This design was run with modified .lib files in place of the original ASAP7 PDK's. Gate delays, capacitances and power were changed (see the excerpt below), so these are not the results of the original ASAP7. The PDK's .lef, .gds and wire RC files are unchanged.

### config.mk
export PLATFORM = asap7
export DESIGN_NAME = int_decoder
export DESIGN_NICKNAME = d
export VERILOG_FILES = /design/src/rtl/int_pkg.sv /design/src/rtl/in_filter.sv /design/src/rtl/int_decoder.sv
export SDC_FILE = /design/constraint.sdc
export NUM_CORES = 1
export LEC_CHECK = 0
export BC_NLDM_LIB_FILES = /design/modified/asap7sc7p5t_AO_RVT_FF_nldm_211120.lib /design/modified/asap7sc7p5t_INVBUF_RVT_FF_nldm_220122.lib /design/modified/asap7sc7p5t_OA_RVT_FF_nldm_211120.lib /design/modified/asap7sc7p5t_SIMPLE_RVT_FF_nldm_211120.lib /design/modified/asap7sc7p5t_SEQ_RVT_FF_nldm_220123.lib
export BUFFER_PORTS_ARGS = -buffer_cell BUFx2_ASAP7_75t_R
export CAP_MARGIN = 20
export CORE_ASPECT_RATIO = 0.5
export CORE_UTILIZATION = 43
export CORNER = BC
export DETAILED_ROUTE_END_ITERATION = 8
export PLACE_DENSITY = 0.65
export SETUP_SLACK_MARGIN = 30.0
export SLEW_MARGIN = 15
export SYNTH_ARGS = -nofsm -noshare
export SYNTH_HDL_FRONTEND = slang
export SYNTH_SLANG_ARGS = --single-unit
export TNS_END_PERCENT = 100
### constraint.sdc
# times in ps, capacitances in fF
create_clock -name clk -period 341 [get_ports clk]
set_input_delay 17.05 -clock clk [delete_from_list [all_inputs] [get_ports clk]]
set_output_delay 17.05 -clock clk [all_outputs]
set_load 5 [all_outputs]
### src/rtl/int_pkg.sv
// ---------------------------------------------------------------------------
// int_pkg -- shared definitions for the interrupter decoder.
//   * state_t  : decoder FSM states
//   * cnt_w()  : register width needed to hold 0..max_val (never below 1)
//   * DEF_*    : default constants, identical to those the generator uses
// ---------------------------------------------------------------------------
package int_pkg;

   localparam int DEF_CLK_MHZ       = 100;
   localparam int DEF_PAR_MAX_VAL   = 255;
   localparam int DEF_PERIOD_MAX_US = 65535;
   localparam int DEF_FILT          = 4;

   typedef enum logic [1:0] {
      IDLE  = 2'd0,
      HIGH  = 2'd1,
      LOW   = 2'd2,
      FAULT = 2'd3
   } state_t;

   function automatic int cnt_w(input int max_val);
      return (max_val < 1) ? 1 : $clog2(max_val + 1);
   endfunction

endpackage

### src/rtl/in_filter.sv
// ---------------------------------------------------------------------------
// in_filter -- synchroniser, run-length filter and edge strobes.
//   clk, rst_n : system clock, asynchronous active-low reset
//   in_raw     : asynchronous interrupter input
//   level      : filtered level; flips after FILT consecutive differing
//                synchronised samples
//   rise, fall : one-cycle strobes, high in the first cycle of the new level
// ---------------------------------------------------------------------------
module in_filter
   import int_pkg::*;
#(
   parameter int FILT = DEF_FILT
) (
   input  logic clk,
   input  logic rst_n,
   input  logic in_raw,
   output logic level,
   output logic rise,
   output logic fall
);

   localparam int CW = cnt_w(FILT - 1);
   localparam logic [CW-1:0] RUN_TOP = CW'(FILT - 1);

   logic [1:0]    sync;
   logic [1:0]    flush;
   logic [CW-1:0] run;
   logic          armed;

   // After reset the level reads 0, but the line may really be high. Until
   // FILT genuine low samples have been seen (once the synchroniser has
   // flushed its reset zeros) the filter stays disarmed, so a line that was
   // already high at release never produces a rise.
   always_ff @(posedge clk or negedge rst_n) begin
      if (!rst_n) begin
         sync  <= '0;
         flush <= '0;
         run   <= '0;
         armed <= 1'b0;
         level <= 1'b0;
         rise  <= 1'b0;
         fall  <= 1'b0;
      end else begin
         sync  <= {sync[0], in_raw};
         flush <= {flush[0], 1'b1};
         rise  <= 1'b0;
         fall  <= 1'b0;
         if (!armed) begin
            if (flush[1] && !sync[1]) begin
               if (run == RUN_TOP) begin
                  armed <= 1'b1;
                  run   <= '0;
               end else begin
                  run <= run + CW'(1);
               end
            end else begin
               run <= '0;
            end
         end else if (sync[1] != level) begin
            if (run == RUN_TOP) begin
               level <= sync[1];
               rise  <= sync[1];
               fall  <= ~sync[1];
               run   <= '0;
            end else begin
               run <= run + CW'(1);
            end
         end else begin
            run <= '0;
         end
      end
   end

endmodule

### src/rtl/int_decoder.sv
// ---------------------------------------------------------------------------
// int_decoder -- receive side of the interrupter link.
//   clk, rst_n : system clock, asynchronous active-low reset
//   in_raw     : asynchronous interrupter input (fibre receiver)
//   out        : gated copy of the filtered pulse for the bridge driver
//   pw_us      : last on-time in us (floor, saturating at PAR_MAX_VAL)
//   period_us  : last rise-to-rise period in us (saturating at PERIOD_MAX_US)
//   meas_stb   : one-cycle strobe when pw_us/period_us update
//   valid      : published measurements describe the current pulse train
//   fault      : on-time limit hit, output cut off until the input falls
// PW_LIMIT_US must not exceed PAR_MAX_VAL (the on-time counter saturates there).
// ---------------------------------------------------------------------------
module int_decoder
   import int_pkg::*;
#(
   parameter int CLK_MHZ       = DEF_CLK_MHZ,
   parameter int PAR_MAX_VAL   = DEF_PAR_MAX_VAL,
   parameter int PW_LIMIT_US   = PAR_MAX_VAL,
   parameter int PERIOD_MAX_US = DEF_PERIOD_MAX_US,
   parameter int FILT          = DEF_FILT
) (
   input  logic                              clk,
   input  logic                              rst_n,
   input  logic                              in_raw,
   output logic                              out,
   output logic [cnt_w(PAR_MAX_VAL)-1:0]     pw_us,
   output logic [cnt_w(PERIOD_MAX_US)-1:0]   period_us,
   output logic                              meas_stb,
   output logic                              valid,
   output logic                              fault
);

   localparam int PW_W  = cnt_w(PAR_MAX_VAL);
   localparam int PER_W = cnt_w(PERIOD_MAX_US);
   localparam int PRE_W = cnt_w(CLK_MHZ - 1);

   localparam logic [PW_W-1:0]  PW_SAT  = PW_W'(PAR_MAX_VAL);
   localparam logic [PW_W-1:0]  PW_LIM  = PW_W'(PW_LIMIT_US);
   localparam logic [PER_W-1:0] PER_SAT = PER_W'(PERIOD_MAX_US);
   localparam logic [PRE_W-1:0] PRE_TOP = PRE_W'(CLK_MHZ - 1);

   logic level, rise, fall;

   in_filter #(.FILT(FILT)) u_filt (
      .clk    (clk),
      .rst_n  (rst_n),
      .in_raw (in_raw),
      .level  (level),
      .rise   (rise),
      .fall   (fall)
   );

   // ---- us prescaler: the rise cycle is cycle 0 of a new microsecond ----
   logic [PRE_W-1:0] pre, pre_eff;
   logic             tick;

   always_comb begin
      pre_eff = rise ? '0 : pre;
      tick    = (pre_eff == PRE_TOP);
   end

   always_ff @(posedge clk or negedge rst_n) begin
      if (!rst_n) pre <= '0;
      else        pre <= tick ? '0 : pre_eff + PRE_W'(1);
   end

   // ---- FSM ----
   state_t state, state_nxt;
   logic   publish, latch, tmo, flt_clr;
   logic [PW_W-1:0]  on_cnt, pw_lat;
   logic [PER_W-1:0] per_cnt;

   always_ff @(posedge clk or negedge rst_n) begin
      if (!rst_n) state <= IDLE;
      else        state <= state_nxt;
   end

   // Limits are tested on the registered counts, so a fall arriving in the
   // first cycle the count shows the limit still wins.
   always_comb begin
      state_nxt = state;
      publish   = 1'b0;
      latch     = 1'b0;
      tmo       = 1'b0;
      flt_clr   = 1'b0;
      case (state)
         IDLE:  if (rise) state_nxt = HIGH;
         HIGH: begin
            if (fall) begin
               state_nxt = LOW;
               latch     = 1'b1;
            end else if (on_cnt == PW_LIM) begin
               state_nxt = FAULT;
            end
         end
         LOW: begin
            if (rise) begin
               state_nxt = HIGH;
               publish   = 1'b1;
            end else if (per_cnt == PER_SAT) begin
               state_nxt = IDLE;
               tmo       = 1'b1;
            end
         end
         FAULT: begin
            if (fall) begin
               state_nxt = IDLE;
               flt_clr   = 1'b1;
            end
         end
         default: state_nxt = IDLE;
      endcase
   end

   // ---- saturating on-time / period counters ----
   always_ff @(posedge clk or negedge rst_n) begin
      if (!rst_n) begin
         on_cnt  <= '0;
         per_cnt <= '0;
         pw_lat  <= '0;
      end else begin
         if (rise) begin
            // a tick in the rise cycle (CLK_MHZ == 1) belongs to the new pulse
            on_cnt  <= PW_W'(tick);
            per_cnt <= PER_W'(tick);
         end else if (state == IDLE) begin
            on_cnt  <= '0;
            per_cnt <= '0;
         end else begin
            if (tick && state == HIGH && level && on_cnt != PW_SAT)
               on_cnt <= on_cnt + PW_W'(1);
            if (tick && (state == HIGH || state == LOW) && per_cnt != PER_SAT)
               per_cnt <= per_cnt + PER_W'(1);
         end
         if (latch) pw_lat <= on_cnt;
      end
   end

   // ---- output registers ----
   always_ff @(posedge clk or negedge rst_n) begin
      if (!rst_n) begin
         out       <= 1'b0;
         meas_stb  <= 1'b0;
         valid     <= 1'b0;
         pw_us     <= '0;
         period_us <= '0;
      end else begin
         out      <= (state_nxt == HIGH);
         meas_stb <= publish;
         if (publish) begin
            pw_us     <= pw_lat;
            period_us <= per_cnt;
            valid     <= 1'b1;
         end else if (tmo || flt_clr) begin
            valid <= 1'b0;
         end
      end
   end

   assign fault = (state == FAULT);

endmodule

### asap7_excerpts/config.mk
# From asap7/config.mk (excerpt)
# A value set with ?= is a default, which the design's own settings replace.
export DONT_USE_CELLS          = *x1p*_ASAP7* *xp*_ASAP7*
export DONT_USE_CELLS          += SDF* ICG*
export PLACE_DENSITY ?= 0.60
export MIN_ROUTING_LAYER       ?= M2
export MIN_CLK_ROUTING_LAYER   ?= M4
export MAX_ROUTING_LAYER       ?= M7
### asap7_excerpts/tech.lef
# From asap7/lef/asap7_tech_1x_201209.lef (excerpt)
LAYER M2
  TYPE ROUTING ;
  DIRECTION HORIZONTAL ;
  WIDTH 0.018 ;
  PITCH 0.045 0.036 ;
END M2
LAYER M3
  TYPE ROUTING ;
  DIRECTION VERTICAL ;
  PITCH 0.036 ;
  WIDTH 0.018 ;
END M3
LAYER M4
  TYPE ROUTING ;
  DIRECTION HORIZONTAL ;
  PITCH 0.048 ;
  WIDTH 0.024 ;
END M4
LAYER M5
  TYPE ROUTING ;
  DIRECTION VERTICAL ;
  PITCH 0.048 ;
  WIDTH 0.024 ;
END M5
LAYER M6
  TYPE ROUTING ;
  DIRECTION HORIZONTAL ;
  PITCH 0.064 ;
  WIDTH 0.032 ;
END M6
LAYER M7
  TYPE ROUTING ;
  DIRECTION VERTICAL ;
  PITCH 0.064 ;
  WIDTH 0.032 ;
  TYPE ROUTING ;
  DIRECTION VERTICAL ;
END M7
# From asap7/lef/asap7sc7p5t_28_R_1x_220121a.lef (excerpt)
SITE asap7sc7p5t
  CLASS CORE ;
  SIZE 0.054 BY 0.270 ;
END asap7sc7p5t
### asap7_excerpts/setRC.tcl
# From asap7/setRC.tcl (excerpt)
# kohm/um and fF/um, for estimates until the routed wires are extracted.
set_layer_rc -layer M2 -resistance 4.62311E-02 -capacitance 1.84542E-01
set_layer_rc -layer M3 -resistance 3.63251E-02 -capacitance 1.53955E-01
set_layer_rc -layer M4 -resistance 2.03083E-02 -capacitance 1.89434E-01
set_layer_rc -layer M5 -resistance 1.93005E-02 -capacitance 1.71593E-01
set_layer_rc -layer M6 -resistance 1.18619E-02 -capacitance 1.76146E-01
set_layer_rc -layer M7 -resistance 1.25311E-02 -capacitance 1.47030E-01
set_wire_rc -signal -resistance 3.23151E-02 -capacitance 1.73323E-01
set_wire_rc -clock -resistance 5.13971E-02 -capacitance 1.44549E-01
### asap7_excerpts/modified/cells.lib
/* modified .lib: these are not the original PDK's values */
/* Excerpt of the modified library that the flow read. It holds, for a selection of cell families,
   the type with the most total area after synthesis of the first run. It also covers part of the
   worst setup path after synthesis of the first run. Delay tables are given for some arcs of that
   path, cut to the rows and columns near its slews and loads. The other tables are samples, cut to
   their first index points. Units and nominal conditions, the same in each file, are given once.
   Everything else is left out. */
/* /design/modified/asap7sc7p5t_AO_RVT_FF_nldm_211120.lib (modified) */
library (asap7sc7p5t_AO_RVT_FF_nldm_211120) {
  delay_model : table_lookup;
  capacitive_load_unit (1,ff);
  leakage_power_unit : "1pW";
  time_unit : "1ps";
  voltage_unit : "1V";
  nom_voltage : 0.77;
  lu_table_template (delay_template_7x7_x1) {
    variable_1 : input_net_transition;
    variable_2 : total_output_net_capacitance;
  }
  cell (AOI21x1_ASAP7_75t_R) {
    area : 0.11664;
    leakage_power () {
      value : 96.9511;
    }
    pin (Y) {
      direction : output;
      function : "(!A1 * !B) + (!A2 * !B)";
      max_capacitance : 23.04;
      timing () {
        related_pin : "A1";
        timing_sense : negative_unate;
        timing_type : combinational;
        cell_rise (delay_template_7x7_x1) {
          index_1 ("5, 10");
          index_2 ("0.36, 0.72, 1.44");
          values ( \
            "6.98272, 8.19511, 10.5051", \
            "8.08277, 9.43057, 11.7806" \
          );
        }
      }
    }
    pin (A1) {
      direction : input;
      capacitance : 1.2026;
    }
    pin (A2) {
      direction : input;
      capacitance : 1.05708;
    }
    pin (B) {
      direction : input;
      capacitance : 1.20437;
    }
  }
}
/* /design/modified/asap7sc7p5t_INVBUF_RVT_FF_nldm_220122.lib (modified) */
library (asap7sc7p5t_INVBUF_RVT_FF_nldm_211120) {
  lu_table_template (delay_template_7x7_x1) {
    variable_1 : input_net_transition;
    variable_2 : total_output_net_capacitance;
  }
  cell (BUFx2_ASAP7_75t_R) {
    area : 0.0729;
    leakage_power () {
      value : 73.062;
    }
    pin (Y) {
      direction : output;
      function : "A";
      max_capacitance : 92.16;
    }
    pin (A) {
      direction : input;
      capacitance : 0.755925;
    }
  }
  cell (BUFx3_ASAP7_75t_R) {
    area : 0.08748;
    pin (Y) {
      direction : output;
      function : "A";
      max_capacitance : 92.16;
      timing () {
        related_pin : "A";
        timing_sense : positive_unate;
        timing_type : combinational;
        cell_fall (delay_template_7x7_x1) {
          index_1 ("5, 10, 20");
          index_2 ("5.76, 11.52, 23.04");
          values ( \
            "18.9774, 24.4948, 34.9324", \
            "20.827, 26.3465, 36.7999", \
            "24.3754, 29.9097, 40.3546" \
          );
        }
      }
    }
    pin (A) {
      direction : input;
      capacitance : 0.908502;
    }
  }
  cell (INVx1_ASAP7_75t_R) {
    area : 0.04374;
    leakage_power () {
      value : 29.3546;
    }
    pin (Y) {
      direction : output;
      function : "!A";
      max_capacitance : 46.08;
    }
    pin (A) {
      direction : input;
      capacitance : 0.779436;
    }
  }
  cell (INVx4_ASAP7_75t_R) {
    area : 0.08748;
    pin (Y) {
      direction : output;
      function : "!A";
      max_capacitance : 184.32;
      timing () {
        related_pin : "A";
        timing_sense : negative_unate;
        timing_type : combinational;
        cell_fall (delay_template_7x7_x1) {
          index_1 ("40, 80, 160");
          index_2 ("2.88, 5.76");
          values ( \
            "12.3116, 17.5582", \
            "15.232, 22.1558", \
            "18.2531, 27.55" \
          );
        }
      }
    }
    pin (A) {
      direction : input;
      capacitance : 2.95636;
    }
  }
}
/* /design/modified/asap7sc7p5t_OA_RVT_FF_nldm_211120.lib (modified) */
library (asap7sc7p5t_OA_RVT_FF_nldm_211120) {
  lu_table_template (delay_template_7x7_x1) {
    variable_1 : input_net_transition;
    variable_2 : total_output_net_capacitance;
  }
  power_lut_template (power_template_7x7_x1) {
    variable_1 : input_transition_time;
    variable_2 : total_output_net_capacitance;
  }
  cell (OA21x2_ASAP7_75t_R) {
    area : 0.10206;
    leakage_power () {
      value : 121.945;
    }
    pin (Y) {
      direction : output;
      function : "(A1 * B) + (A2 * B)";
      max_capacitance : 92.16;
      timing () {
        related_pin : "A1";
        timing_sense : positive_unate;
        timing_type : combinational;
        cell_rise (delay_template_7x7_x1) {
          index_1 ("5, 10");
          index_2 ("1.44, 2.88, 5.76");
          values ( \
            "25.8794, 30.0666, 37.239", \
            "28.2975, 32.4858, 39.6526" \
          );
        }
      }
      internal_power () {
        related_pin : "B";
        when : "(!A1 * A2)";
        rise_power (power_template_7x7_x1) {
          index_1 ("5, 10, 20");
          index_2 ("1.44, 2.88, 5.76");
          values ( \
            "0.26532, 0.277598, 0.291281", \
            "0.25811, 0.269574, 0.283984", \
            "0.252299, 0.260502, 0.265555" \
          );
        }
      }
    }
    pin (A1) {
      direction : input;
      capacitance : 0.760579;
    }
    pin (A2) {
      direction : input;
      capacitance : 0.797643;
    }
    pin (B) {
      direction : input;
      capacitance : 0.782675;
    }
  }
}
/* /design/modified/asap7sc7p5t_SIMPLE_RVT_FF_nldm_211120.lib (modified) */
library (asap7sc7p5t_SIMPLE_RVT_FF_nldm_250407) {
  lu_table_template (delay_template_7x7) {
    variable_1 : input_net_transition;
    variable_2 : total_output_net_capacitance;
  }
  power_lut_template (power_template_7x7) {
    variable_1 : input_transition_time;
    variable_2 : total_output_net_capacitance;
  }
  cell (AND2x2_ASAP7_75t_R) {
    area : 0.08748;
    pin (Y) {
      direction : output;
      function : "(A * B)";
      max_capacitance : 92.16;
      timing () {
        related_pin : "B";
        timing_sense : positive_unate;
        timing_type : combinational;
        cell_rise (delay_template_7x7) {
          index_1 ("10, 20, 40");
          index_2 ("1.44, 2.88, 5.76");
          values ( \
            "17.9283, 20.7288, 25.5801", \
            "20.9149, 23.714, 28.5882", \
            "24.864, 27.7197, 32.6506" \
          );
        }
      }
    }
    pin (A) {
      direction : input;
      capacitance : 0.678632;
    }
    pin (B) {
      direction : input;
      capacitance : 0.692413;
    }
  }
  cell (AND3x1_ASAP7_75t_R) {
    area : 0.08748;
    cell_leakage_power : 83.827;
    leakage_power () {
      value : 83.827;
    }
    pin (Y) {
      direction : output;
      function : "(A * B * C)";
      max_capacitance : 46.08;
    }
    pin (A) {
      direction : input;
      capacitance : 0.783986;
    }
    pin (B) {
      direction : input;
      capacitance : 0.734936;
    }
    pin (C) {
      direction : input;
      capacitance : 0.7745;
    }
  }
  cell (NAND2x1_ASAP7_75t_R) {
    area : 0.08748;
    cell_leakage_power : 66.4507;
    leakage_power () {
      value : 66.4507;
    }
    pin (Y) {
      direction : output;
      function : "(!A) + (!B)";
      max_capacitance : 46.08;
      timing () {
        related_pin : "A";
        timing_sense : negative_unate;
        timing_type : combinational;
        cell_rise (delay_template_7x7) {
          index_1 ("5, 10");
          index_2 ("0.72, 1.44");
          values ( \
            "10.3141, 12.9771", \
            "12.494, 15.1729" \
          );
        }
      }
      internal_power () {
        related_pin : "B";
        rise_power (power_template_7x7) {
          index_1 ("5, 10, 20");
          index_2 ("0.72, 1.44, 2.88");
          values ( \
            "0.233093, 0.254846, 0.274749", \
            "0.212594, 0.231467, 0.253419", \
            "0.205348, 0.216638, 0.231785" \
          );
        }
      }
    }
    pin (A) {
      direction : input;
      capacitance : 0.917133;
    }
    pin (B) {
      direction : input;
      capacitance : 0.918467;
    }
  }
  cell (NOR3x1_ASAP7_75t_R) {
    area : 0.16038;
    cell_leakage_power : 40.244;
    leakage_power () {
      value : 40.244;
    }
    pin (Y) {
      direction : output;
      function : "(!A * !B * !C)";
      max_capacitance : 46.08;
      timing () {
        related_pin : "A";
        timing_sense : negative_unate;
        timing_type : combinational;
        cell_rise (delay_template_7x7) {
          index_1 ("5, 10");
          index_2 ("0.72, 1.44, 2.88");
          values ( \
            "7.2695, 9.50613, 13.806", \
            "8.74592, 11.0125, 15.3244" \
          );
        }
      }
    }
    pin (A) {
      direction : input;
      capacitance : 1.75098;
    }
    pin (B) {
      direction : input;
      capacitance : 1.70372;
    }
    pin (C) {
      direction : input;
      capacitance : 1.65578;
    }
  }
  cell (OR3x1_ASAP7_75t_R) {
    area : 0.08748;
    cell_leakage_power : 125.956;
    leakage_power () {
      value : 125.956;
    }
    pin (Y) {
      direction : output;
      function : "(A) + (B) + (C)";
      max_capacitance : 46.08;
    }
    pin (A) {
      direction : input;
      capacitance : 0.594862;
    }
    pin (B) {
      direction : input;
      capacitance : 0.558;
    }
    pin (C) {
      direction : input;
      capacitance : 0.588104;
    }
  }
  cell (OR5x2_ASAP7_75t_R) {
    area : 0.13122;
    pin (Y) {
      direction : output;
      function : "(A) + (B) + (C) + (D) + (E)";
      max_capacitance : 92.16;
      timing () {
        related_pin : "D";
        timing_sense : positive_unate;
        timing_type : combinational;
        cell_fall (delay_template_7x7) {
          index_1 ("20, 40");
          index_2 ("2.88, 5.76");
          values ( \
            "61.7794, 69.7377", \
            "65.8405, 73.7968" \
          );
        }
      }
    }
    pin (A) {
      direction : input;
      capacitance : 0.516209;
    }
    pin (B) {
      direction : input;
      capacitance : 0.475514;
    }
    pin (C) {
      direction : input;
      capacitance : 0.473704;
    }
    pin (D) {
      direction : input;
      capacitance : 0.473591;
    }
    pin (E) {
      direction : input;
      capacitance : 0.511787;
    }
  }
  cell (TIEHIx1_ASAP7_75t_R) {
    area : 0.04374;
    cell_leakage_power : 1.49618;
    leakage_power () {
      value : 1.49618;
    }
    pin (H) {
      direction : output;
      function : "1";
    }
  }
  cell (XOR2x2_ASAP7_75t_R) {
    area : 0.16038;
    cell_leakage_power : 171.915;
    leakage_power () {
      value : 171.915;
    }
    pin (Y) {
      direction : output;
      function : "(A * !B) + (!A * B)";
      max_capacitance : 92.16;
      timing () {
        related_pin : "B";
        timing_sense : non_unate;
        timing_type : combinational;
        cell_rise (delay_template_7x7) {
          index_1 ("10, 20, 40");
          index_2 ("1.44, 2.88");
          values ( \
            "43.1666, 47.6303", \
            "48.1989, 52.6587", \
            "55.7279, 60.1678" \
          );
        }
      }
    }
    pin (A) {
      direction : input;
      capacitance : 1.28462;
    }
    pin (B) {
      direction : input;
      capacitance : 1.39544;
    }
  }
}
/* /design/modified/asap7sc7p5t_SEQ_RVT_FF_nldm_220123.lib (modified) */
library (asap7sc7p5t_SEQ_RVT_FF_nldm_220123) {
  lu_table_template (delay_template_7x7) {
    variable_1 : input_net_transition;
    variable_2 : total_output_net_capacitance;
  }
  power_lut_template (passive_power_template_7x1) {
    variable_1 : input_transition_time;
  }
  cell (DFFASRHQNx1_ASAP7_75t_R) {
    area : 0.37908;
    leakage_power () {
      value : 236.432;
    }
    pin (QN) {
      direction : output;
      function : "IQN";
      max_capacitance : 46.08;
      timing () {
        related_pin : "CLK";
        timing_sense : non_unate;
        timing_type : rising_edge;
        cell_rise (delay_template_7x7) {
          index_1 ("5, 10");
          index_2 ("1.44, 2.88, 5.76, 11.52");
          values ( \
            "67.9993, 77.7931, 94.0521, 121.71", \
            "70.5617, 80.3601, 96.6158, 124.336" \
          );
        }
      }
    }
    pin (CLK) {
      direction : input;
      capacitance : 0.437742;
      internal_power () {
        when : "(!D * !RESETN * !SETN * !QN)";
        rise_power (passive_power_template_7x1) {
          index_1 ("5, 10, 20");
          values ( \
            "0.311085, 0.306584, 0.302224" \
          );
        }
      }
    }
    pin (D) {
      direction : input;
      capacitance : 0.542383;
    }
    pin (RESETN) {
      direction : input;
      capacitance : 0.698531;
    }
    pin (SETN) {
      direction : input;
      capacitance : 1.01308;
    }
    ff (IQN,IQNN) {
      clear : "!SETN";
      clocked_on : "CLK";
      next_state : "!D";
      preset : "!RESETN";
    }
  }
}
The following results are with the modified .lib, not the original.
== Cells and area after synthesis of the first run, for the excerpt's cell types ==
Cells by type
  DFFASRHQNx1: number 78, area of all instances 29.568 um2
  OA21x2: number 31, area of all instances 3.164 um2
  NAND2x1: number 33, area of all instances 2.887 um2
  INVx1: number 45, area of all instances 1.968 um2
  AOI21x1: number 13, area of all instances 1.516 um2
  OR3x1: number 16, area of all instances 1.400 um2
  AND3x1: number 14, area of all instances 1.225 um2
  BUFx2: number 14, area of all instances 1.021 um2
  NOR3x1: number 5, area of all instances 0.802 um2
  AND2x2: number 7, area of all instances 0.612 um2
  XOR2x2: number 3, area of all instances 0.481 um2
  BUFx3: number 2, area of all instances 0.175 um2
  OR5x2: number 1, area of all instances 0.131 um2
  INVx4: number 1, area of all instances 0.087 um2
  TIEHIx1: number 1, area of all instances 0.044 um2
  other types (16): number 89, area of all instances 9.856 um2
  total: number 353, area of all instances 54.937 um2

== Slew, load and delay along the worst setup path after synthesis of the first run ==
OpenSTA, ideal clock, no wires.
Start of the path
  kind: register -> register
  clock arrival at the launching flip-flop: 0.0 ps
Arcs
  DFFASRHQNx1: pins CLK to QN, edges rise to rise, input transition 0.0 ps, output load 4.34 fF, arc delay 83.4 ps
  INVx4: pins A to Y, edges rise to fall, input transition 60.0 ps, output load 3.98 fF, arc delay 16.1 ps
  OR5x2: pins D to Y, edges fall to fall, input transition 21.8 ps, output load 4.31 fF, arc delay 66.1 ps
  OR5x1: pins D to Y, edges fall to fall, input transition 30.7 ps, output load 0.91 fF, arc delay 50.0 ps
  BUFx3: pins A to Y, edges fall to fall, input transition 17.8 ps, output load 8.08 fF, arc delay 25.8 ps
  XOR2x2: pins B to Y, edges fall to rise, input transition 19.1 ps, output load 0.69 fF, arc delay 45.4 ps
  AND2x2: pins B to Y, edges rise to rise, input transition 13.1 ps, output load 0.54 fF, arc delay 17.1 ps
End of the path
  arrival time: 304.0 ps
  data required time: 316.3 ps
  slack: 12.3 ps

The following results are with the modified .lib, not the original.
==> results of run 1 <==
worst paths after layout:
| kind | cells past startpoint | start | endpoint | slack, ps |
|---|---|---|---|---|
| hold reg to reg | 1 | u_filt.sync[0] | u_filt.sync[1] | 53 |
| hold / removal | 5 | in_raw | u_filt.sync[0] | 6 |
| min in group asynchronous | 5 | rst_n | pre[6] | 15 |
| setup / recovery | 5 | pre[3] | on_cnt[1] | 20 |
| max in group asynchronous | 6 | rst_n | pw_lat[4] | 237 |
| setup reg to reg | 5 | pre[3] | on_cnt[1] | 20 |
what timing repair did:
action	CTS	global route
hold buffers	10	0
resized for setup	5	5
pin swaps	8	11
setup endpoints to repair	20	19
cloned	0	1
hold endpoints to repair	60	0
setup buffers	5	5
tightest hold or removal path, stage by stage:
cell and delay (ps):
BUFx2 12, BUFx2 14, BUFx2 14, BUFx2 14
BUFx2 14
layout make-up:
| class | instances | area, sq um |
|---|---|---|
| repair buffers | 84 | 6.93 |
| well taps | 58 | 1.69 |
| clock buffers | 12 | 1.41 |
| tie cells | 79 | 3.46 |
| fillers | 679 | 57.4 |
| multi-input cells | 210 | 21.9 |
| inverters | 46 | 2.06 |
| clock inverters | 3 | 0.248 |
| flip-flops and latches | 78 | 29.6 |
flip-flops by register name, summed over array words and instances, names as in the netlist, 2 cells and up:
register / flops
per_cnt: 16
period_us: 16
on_cnt: 8
pw_lat: 8
pw_us: 8
pre: 7
state: 2
u_filt.flush: 2
u_filt.run: 2
u_filt.sync: 2
logic make-up (layout without fill, tap and decap cells):
group                  count (synthesis)  after routing  share of synthesized area, %
AO/OA/AOI/OAI                         84             84                          17.3
XOR/XNOR                               4              4                          1.17
buffers and inverters                 64            145                          6.45
flip-flops                            78             78                          53.8
other                                  1             79                        0.0796
AND/OR/NAND/NOR                      122            122                          21.2
layout by cell type, fill, tap and decap left out, drive strengths merged, types with 2 or more instances in the layout:
cell	n
AO21	6
OR2	12
AOI211	2
AND3	14
OAI21	17
AND4	3
OA211	12
OR5	10
NAND2	33
TIEHI	79
NOR2	6
OR4	13
AOI221	2
AND5	2
XOR2	3
OA21	31
INV	49
BUF	96
OR3	17
DFFASRHQN	78
AND2	7
NOR3	5
AOI21	13
power by group through the flow:
stage          sequential (uW)  clock [uW]  combinational [uW]
2_1_floorplan              252           0                 112
3_3_place_gp               248           0                 144
3_5_place_dp               249           0                 146
4_1_cts                    240         227                 158
5_1_grt                    242         238                 167
6_report                   240         224                 160
metrics by stage:
stage / power [uW] / hold WS (ps) / util [%] / std cells
final: 624 / 6.47 / 53.9 / 570
after floorplan: 364 / -11.3 / - / 431
after detailed placement: 394 / 13.3 / 51.1 / 534
after global routing: 646 / 3.12 / 53.9 / 570
after global placement: 393 / 13.3 / 51.1 / 534
after CTS: 625 / 4.71 / 53.4 / 564
metal layers:
layer  up-vias  wire length, um
M6           0                0
M7           -                0
M2        2080              410
M5           0               15
M4          23               90
M3         175              465
M1        1434                -
synthesized netlist by cell type (5+ instances only):
| cell | instances |
|---|---|
| AND2x2 | 7 |
| AND3x1 | 14 |
| AO21x1 | 6 |
| AOI21x1 | 13 |
| BUFx2 | 14 |
| DFFASRHQNx1 | 78 |
| INVx1 | 45 |
| NAND2x1 | 33 |
| NOR2x1 | 6 |
| NOR3x1 | 5 |
| OA211x2 | 12 |
| OA21x2 | 31 |
| OAI21x1 | 17 |
| OR2x2 | 12 |
| OR3x1 | 16 |
| OR4x1 | 12 |
| OR5x1 | 9 |
==> flow_summary.yaml, run 1 <==
floorplanning:
  start_util_pct: 44.0
  die_w_um: 18.0
  core_area_sq_um: 125
  ioPinCount: 31
  die_h_um: 9.99
  fp-row-count: 29
  dieArea_sq_um: 180
worst_setup_path:
  path_class: "flip-flop to flip-flop"
  crit_chain: "INVx1 > OR5x2 > OR5x2 > XOR2x2 > AND2x2"
  cp.arrival_ps: 357
  required_ps: 376
  cp-start-kind: "flip-flop"
  critPathTopFamily: "simple AND/OR/NAND/NOR gates"
  worst-path-buf-inv: 1
  cpMostUsedCell: "OR5x2"
  end_kind: "flip-flop"
  slowest_delay_ps: 77
  cpMaxStageDelayCell: "DFFASRHQNx1"
  path_max_fanout: 8
detailed_routing:
  vias: 3712
  drt_iter0_drc: 99
  finalWirelength_um: 982
  viasPerCell: 6.51
  drtAntennaViolNets: 0
  post-route-drc-count: 0
  wl_per_cell_um: 1.72
  drtPass1Iterations: 4
power_and_ir_drop:
  pwr-share-comb_pct: 25.6
  power_frac_clock_pct: 35.9
  ir_drop_mv: 2.61
  intPower_uw: 410
  p_leak_uw: 0.0399
  power_frac_seq_pct: 38.5
  p_sw_uw: 214
  switching_share_pct: 34.3
  powerDensity_nw_per_um2: 9280
layout:
  num_antenna_cells: 0
  fin_area_sq_um: 67.3
  syn2layout_area_growth_pct: 22.5
  drive_above_1_share_pct: 33.8
  final_nets: 511
timing:
  fin_ws_ps: 19.7
  finalSetupViolCount: 0
  tns_ps: 0
  timing.final.crit_share_pct: 94.2
  fin_skew_ps: 4.05
  slew_violations: 0
  hold_viol_final: 0
  fmax_mhz: 3110
  rsz0062_at_grt: "yes"
  worst_pin_slew_ps: 107
  slew_headroom_pct: 66.6
  period_minus_slack_ps: 321
logic_synthesis:
  synthFlopType: "DFFASRHQNx1"
  yosys_warnings: 1
  ys_ff_latch: 78
  seq_area_frac_synth_pct: 53.8
  synth_top_area_cell: "DFFASRHQNx1"
  syn_avg_cell_area_sq_um: 0.156
  async_flop_share_pct: 100
  yosys.area.top_type_share_pct: 53.8
  yosys-top-cells-area: "DFFASRHQNx1, OA21x2, NAND2x1"
  yosysUniqueCellTypes: 31
  syn_area_sq_um: 54.9
  syn_inst: 353
global_route:
  overflow: 0
  grt_util_m4_pct: 2.66
  m3_usage_pct: 13.4
  grt_pass1_wl_um: 1630
  track_usage_pct: 7.07
  grt_pass1_vias: 3442
  grt_max_degree: 40
  globalRoutem2Util_pct: 17.1
  busiest_layer: "M2"
hold_path:
  hp-class: "input pin to flip-flop"
placement:
  post_dp_cell_area_sq_um: 63.7
  place_congestion: 0.553
  hpwl_um: 688
  dpl_worst_slack_ps: 2.04
  io_buffers: 30
cts:
  clkLatencyLatePin_ps: 57
  clkTransAtPathRegs_ps: 19
  clock_sinks: 78
  tritoncts: "built"
  numCtsBuffers: 9
  cts_root_buffer: "BUFx4"
  clockBufferDepth: 2
  h-tree-depth: 3
outcome:
  status: "finished clean"
job:
  cap_violations: 0
(Power assumes the default switching activity.)
==> inputs of run 2 (changes only) <==
--- a/config.mk
+++ b/config.mk
@@ -12,8 +12,10 @@
 export CORE_UTILIZATION = 43
 export CORNER = BC
 export DETAILED_ROUTE_END_ITERATION = 8
+export MAX_ROUTING_LAYER = M5
 export PLACE_DENSITY = 0.65
 export SETUP_SLACK_MARGIN = 30.0
+export SKIP_LAST_GASP = 1
 export SLEW_MARGIN = 15
 export SYNTH_ARGS = -nofsm -noshare
 export SYNTH_HDL_FRONTEND = slang
The following results are with the modified .lib, not the original.
==> run 2 against run 1 <==
  * Sequential share of layout area increased by 0.20 points
  * Die area unchanged
  * Count of clock-buffer cells in the layout decreased by 1
  * Power decreased by 2.0%
  * Register-to-register slack improved by 4 ps
  * Cell count decreased by 0.18%
  * Non-clock buffer count decreased by 2
  * Critical path depth increased by 1
  * Critical endpoint is now on_cnt[3]
  * Largest power group unchanged
==> flow_summary.yaml, run 2 (synthesis results as in run 1) <==
global_route:
  track_usage_pct: 9.20
  overflow: 0
  grt_max_degree: 47
  grt_pass1_vias: 3335
  grt_pass1_wl_um: 1620
worst_setup_path:
  path_max_fanout: 4
  cpMaxStageDelayCell: "DFFASRHQNx1"
  cp-start-kind: "flip-flop"
  ff2ff_setup_slack_ps: 24
  required_ps: 376
  slowest_delay_ps: 91
  path_class: "flip-flop to flip-flop"
  cp.arrival_ps: 352
  end_kind: "flip-flop"
  worst-path-buf-inv: 2
  critPathTopFamily: "simple AND/OR/NAND/NOR gates"
  regToRegStartpoint: "u_filt.rise"
  reg2regPathDepth: 6
  reg2reg_to: "on_cnt[3]"
  crit_chain: "INVx4 > OR5x2 > OR5x2 > BUFx3 > OAI21x1 > OA211x2"
  cpMostUsedCell: "OR5x2"
detailed_routing:
  drt_iter0_drc: 86
  vias: 3637
  drtAntennaViolNets: 0
  finalWirelength_um: 977
  drtPass1Iterations: 4
  viasPerCell: 6.39
  post-route-drc-count: 0
  wl_per_cell_um: 1.72
layout:
  multi_input_area_sq_um: 21.8
  num_antenna_cells: 0
  reg.largest.list: "per_cnt (16), period_us (16)"
  final_nets: 509
  drive_above_1_share_pct: 33.3
  final_common_cell: "TIEHIx1"
  final_cell_mix: "TIEHIx1, DFFASRHQNx1, INVx1"
  register_area_sq_um: 29.6
  syn2layout_area_growth_pct: 21.9
  final.fill_count: 674
floorplanning:
  fp-row-count: 29
  start_util_pct: 44.0
  dieArea_sq_um: 180
  die_w_um: 18.0
  ioPinCount: 31
  core_area_sq_um: 125
  die_h_um: 9.99
power_and_ir_drop:
  ir_drop_mv: 3.31
  p_leak_uw: 0.0396
  finalPower_uw: 612
  powerDensity_nw_per_um2: 9140
timing:
  slew_violations: 0
  tns_ps: 0
  period_minus_slack_ps: 317
  fmax_mhz: 3150
  finalSetupViolCount: 0
  fin_skew_ps: 3.77
  timing.final.crit_share_pct: 93.1
  worst_pin_slew_ps: 154
  slew_headroom_pct: 51.9
  rsz0062_at_grt: "yes"
  hold_viol_final: 0
cts:
  numCtsBuffers: 9
  clkLatencyLatePin_ps: 57
  clkTransAtPathRegs_ps: 20
  h-tree-depth: 3
  cts_root_buffer: "BUFx4"
  clockBufferDepth: 2
  tritoncts: "built"
  clock_sinks: 78
outcome:
  status: "finished clean"
hold_path:
  hold_start: "in_raw"
  hp-class: "input pin to flip-flop"
  hold_end: "u_filt.sync[0]"
  worstHoldPathCells: 5
placement:
  place_congestion: 0.607
  hpwl_um: 693
  io_buffers: 30
job:
  cap_violations: 0
-- run 2: how the worst max path moves through the flow --
stage / start / to / slack, ps / cells after the start
after floorplan: per_cnt[0] / per_cnt[10] / 14 / 5
after global placement: pre[3] / on_cnt[1] / 7 / 5
after detailed placement: pre[3] / on_cnt[1] / 5 / 5
after CTS: u_filt.rise / on_cnt[3] / 22 / 6
after global routing: u_filt.rise / on_cnt[5] / 17 / 6
final: u_filt.rise / on_cnt[3] / 24 / 6
-- run 2: report_power, final --
group          internal, uW  leakage (uW)  switching (uW)  total [uW]
Sequential              220       0.00989            19.8         240
Clock                  90.2       0.00102             122         212
Combinational          81.8        0.0287            77.4         159
-- run 2: final cells by class --
type	instances	share of cell area, %
Tie cell	79	5.16
Inverter	46	3.07
Sequential cell	78	44.1
Clock inverter	5	0.609
Timing Repair Buffer	82	10.2
Tap cell	58	2.53
Clock buffer	11	1.76
Multi-Input combinational cell	210	32.6
-- run 2: worst register-to-register path, stage by stage, from the launching register on --
cell and delay (ps):
DFFASRHQNx1 91, INVx4 11, OR5x2 54, OR5x2 65, BUFx3 26, OAI21x1 15, OA211x2 35
-- run 2: stage by stage --
| stage | util (%) | setup slack [ps] | instances | hold WS (ps) | cell area (sq um) |
|---|---|---|---|---|---|
| finish | 53.7 | 23.5 | 569 | 5.90 | 67.0 |
| global route | 53.7 | 16.6 | 569 | 2.42 | 67.0 |
| CTS | 53.3 | 22.3 | 565 | 3.36 | 66.5 |
| detailed placement | 51.1 | 5.02 | 534 | 13.3 | 63.7 |
| global placement | 51.1 | 7.00 | 534 | 13.3 | 63.7 |
| floorplan | - | 14.4 | 431 | -11.3 | 58.3 |
-- run 2: layer usage --
metal	vias to the layer above	GRT usage (%)	routed length [um]
M5	0	1.57	18
M1	1431	-	-
M2	2019	17.2	418
M6	0	-	0
M3	160	13.2	455
M7	-	-	0
M4	27	2.68	84
-- run 2: repair_timing --
action | in CTS | in global routing
hold endpoints to repair | 60 | 0
endpoints found under the setup margin | 19 | 19
setup buffers | 6 | 4
resized for setup | 3 | 6
hold buffers | 9 | 0
pin swaps | 8 | 8
==> inputs of run 3 (changes only) <==
--- a/config.mk
+++ b/config.mk
@@ -6,14 +6,14 @@
 export NUM_CORES = 1
 export LEC_CHECK = 0
 export BC_NLDM_LIB_FILES = /design/modified/asap7sc7p5t_AO_RVT_FF_nldm_211120.lib /design/modified/asap7sc7p5t_INVBUF_RVT_FF_nldm_220122.lib /design/modified/asap7sc7p5t_OA_RVT_FF_nldm_211120.lib /design/modified/asap7sc7p5t_SIMPLE_RVT_FF_nldm_211120.lib /design/modified/asap7sc7p5t_SEQ_RVT_FF_nldm_220123.lib
-export BUFFER_PORTS_ARGS = -buffer_cell BUFx2_ASAP7_75t_R
 export CAP_MARGIN = 20
 export CORE_ASPECT_RATIO = 0.5
 export CORE_UTILIZATION = 43
 export CORNER = BC
 export DETAILED_ROUTE_END_ITERATION = 8
+export DONT_BUFFER_PORTS = 1
 export MAX_ROUTING_LAYER = M5
-export PLACE_DENSITY = 0.65
+export PLACE_DENSITY = 0.63
 export SETUP_SLACK_MARGIN = 30.0
 export SKIP_LAST_GASP = 1
 export SLEW_MARGIN = 15
The following results are with the modified .lib, not the original.
==> run 3 against run 2 <==
  * Flip-flop and latch count did not move
  * Non-clock buffer count down 29
  * Global-route usage is 0.46 points lower
  * Critical endpoint is now per_cnt[15]
  * Sequential share of layout area is 1.1 points higher
  * Clock power up 10%
  * Die area unchanged
  * Critical path type unchanged
  * Power increased by 2.7%
  * Critical path depth stayed put
  * Setup slack worse by 1.6 ps
  * Cell count decreased by 5.1%
  * Core utilization down 1.3 points
==> flow_summary.yaml, run 3 (synthesis results as in run 1) <==
outcome:
  status: "finished clean"
hold_path:
  hp-class: "input pin to asynchronous set/reset pin"
timing:
  rsz0062_at_grt: "yes"
  slew_headroom_pct: 47.0
  period_minus_slack_ps: 319
  timing.final.crit_share_pct: 93.6
  worst_pin_slew_ps: 170
  fmax_mhz: 3130
  slew_violations: 0
  finalSetupViolCount: 0
  hold_viol_final: 0
  tns_ps: 0
  fin_skew_ps: 4.04
layout:
  syn2layout_area_growth_pct: 19.0
  final_common_cell: "TIEHIx1"
  final_nets: 480
  final_cell_mix: "TIEHIx1, DFFASRHQNx1, INVx1"
  num_antenna_cells: 0
  drive_above_1_share_pct: 29.5
  multi_input_area_sq_um: 21.9
  register_area_sq_um: 29.6
  final.fill_count: 647
  reg.largest.list: "per_cnt (16), period_us (16)"
  stdcell_count: 540
global_route:
  grt_pass1_wl_um: 1530
  track_usage_pct: 8.75
  overflow: 0
  grt_pass1_vias: 3188
  grt_max_degree: 79
floorplanning:
  fp-row-count: 29
  start_util_pct: 44.0
  die_w_um: 18.0
  ioPinCount: 31
  dieArea_sq_um: 180
  core_area_sq_um: 125
  die_h_um: 9.99
cts:
  clkTransAtPathRegs_ps: 23
  numCtsBuffers: 9
  cts_root_buffer: "BUFx4"
  h-tree-depth: 3
  clock_sinks: 78
  clockBufferDepth: 2
  clkLatencyLatePin_ps: 58
  tritoncts: "built"
placement:
  hpwl_um: 662
  place_congestion: 0.605
  io_buffers: 0
  place_inst: 505
detailed_routing:
  viasPerCell: 6.74
  post-route-drc-count: 0
  vias: 3641
  drt_iter0_drc: 98
  drtPass1Iterations: 3
  drtAntennaViolNets: 0
  finalWirelength_um: 950
  wl_per_cell_um: 1.76
power_and_ir_drop:
  p_leak_uw: 0.0385
  powerDensity_nw_per_um2: 9620
  ir_drop_mv: 2.34
worst_setup_path:
  required_ps: 376
  cp-start-kind: "flip-flop"
  end_kind: "flip-flop"
  cp.arrival_ps: 354
  path_max_fanout: 14
  path_class: "flip-flop to flip-flop"
job:
  cap_violations: 0
run 3: worst max-delay path: stages, from the launching register on:
cell,delay [ps]
DFFASRHQNx1,91
INVx4,11
OR5x2,56
BUFx3,27
OR3x2,46
OR5x1,50
AOI21x1,12
run 3: metrics by stage:
step	total power, uW	utilization, %	hold WS, ps	instance area, sq um	setup WS, ps
2_1_floorplan	364	-	-11.3	58.3	14.4
3_3_place_gp	386	49.5	-11.1	61.7	9.71
3_5_place_dp	387	49.5	-11.1	61.7	7.25
4_1_cts	630	52.0	3.45	64.9	16.8
5_1_grt	653	52.4	1.38	65.3	16.8
6_report	629	52.4	1.18	65.3	21.9
run 3: repair_timing:
action	CTS	global route
endpoints found under the hold margin	79	0
setup buffers	4	5
pin swaps	10	7
setup endpoints to repair	20	21
gates cloned	0	0
hold buffers	10	0
run 3: area by class of cell:
type	instances	area share [%]
inverters	46	3.15
flip-flops and latches	78	45.2
clock inverters	5	0.692
multi-input cells	210	33.5
tie cells	79	5.29
clock buffers	11	2.03
well taps	58	2.59
repair buffers	53	7.54
run 3: power by group:
group,internal (uW),switching [uW],leakage (uW)
Clock,106,128,0.00120
Sequential,220,21.5,0.00989
Combinational,79.0,73.7,0.0274
run 3: routing by layer:
metal / vias up / wire length [um] / GRT usage (%)
M1: 1373 / - / -
M2: 2082 / 416 / 16.8
M3: 159 / 431 / 12.0
M4: 27 / 80 / 2.62
M5: 0 / 21 / 1.64
M6: 0 / 0 / -
M7: - / 0 / -
run 3: final timing paths:
path                       depth (start not counted)            from  slack, ps        endpoint
setup / recovery                                   6     u_filt.rise         22     per_cnt[15]
hold / removal                                     5           rst_n          1    period_us[4]
setup reg to reg                                   6     u_filt.rise         22     per_cnt[15]
hold reg to reg                                    1  u_filt.sync[0]         50  u_filt.sync[1]
max in group asynchronous                          5           rst_n        274  u_filt.sync[0]
min in group clk                                   5          in_raw          6  u_filt.sync[0]
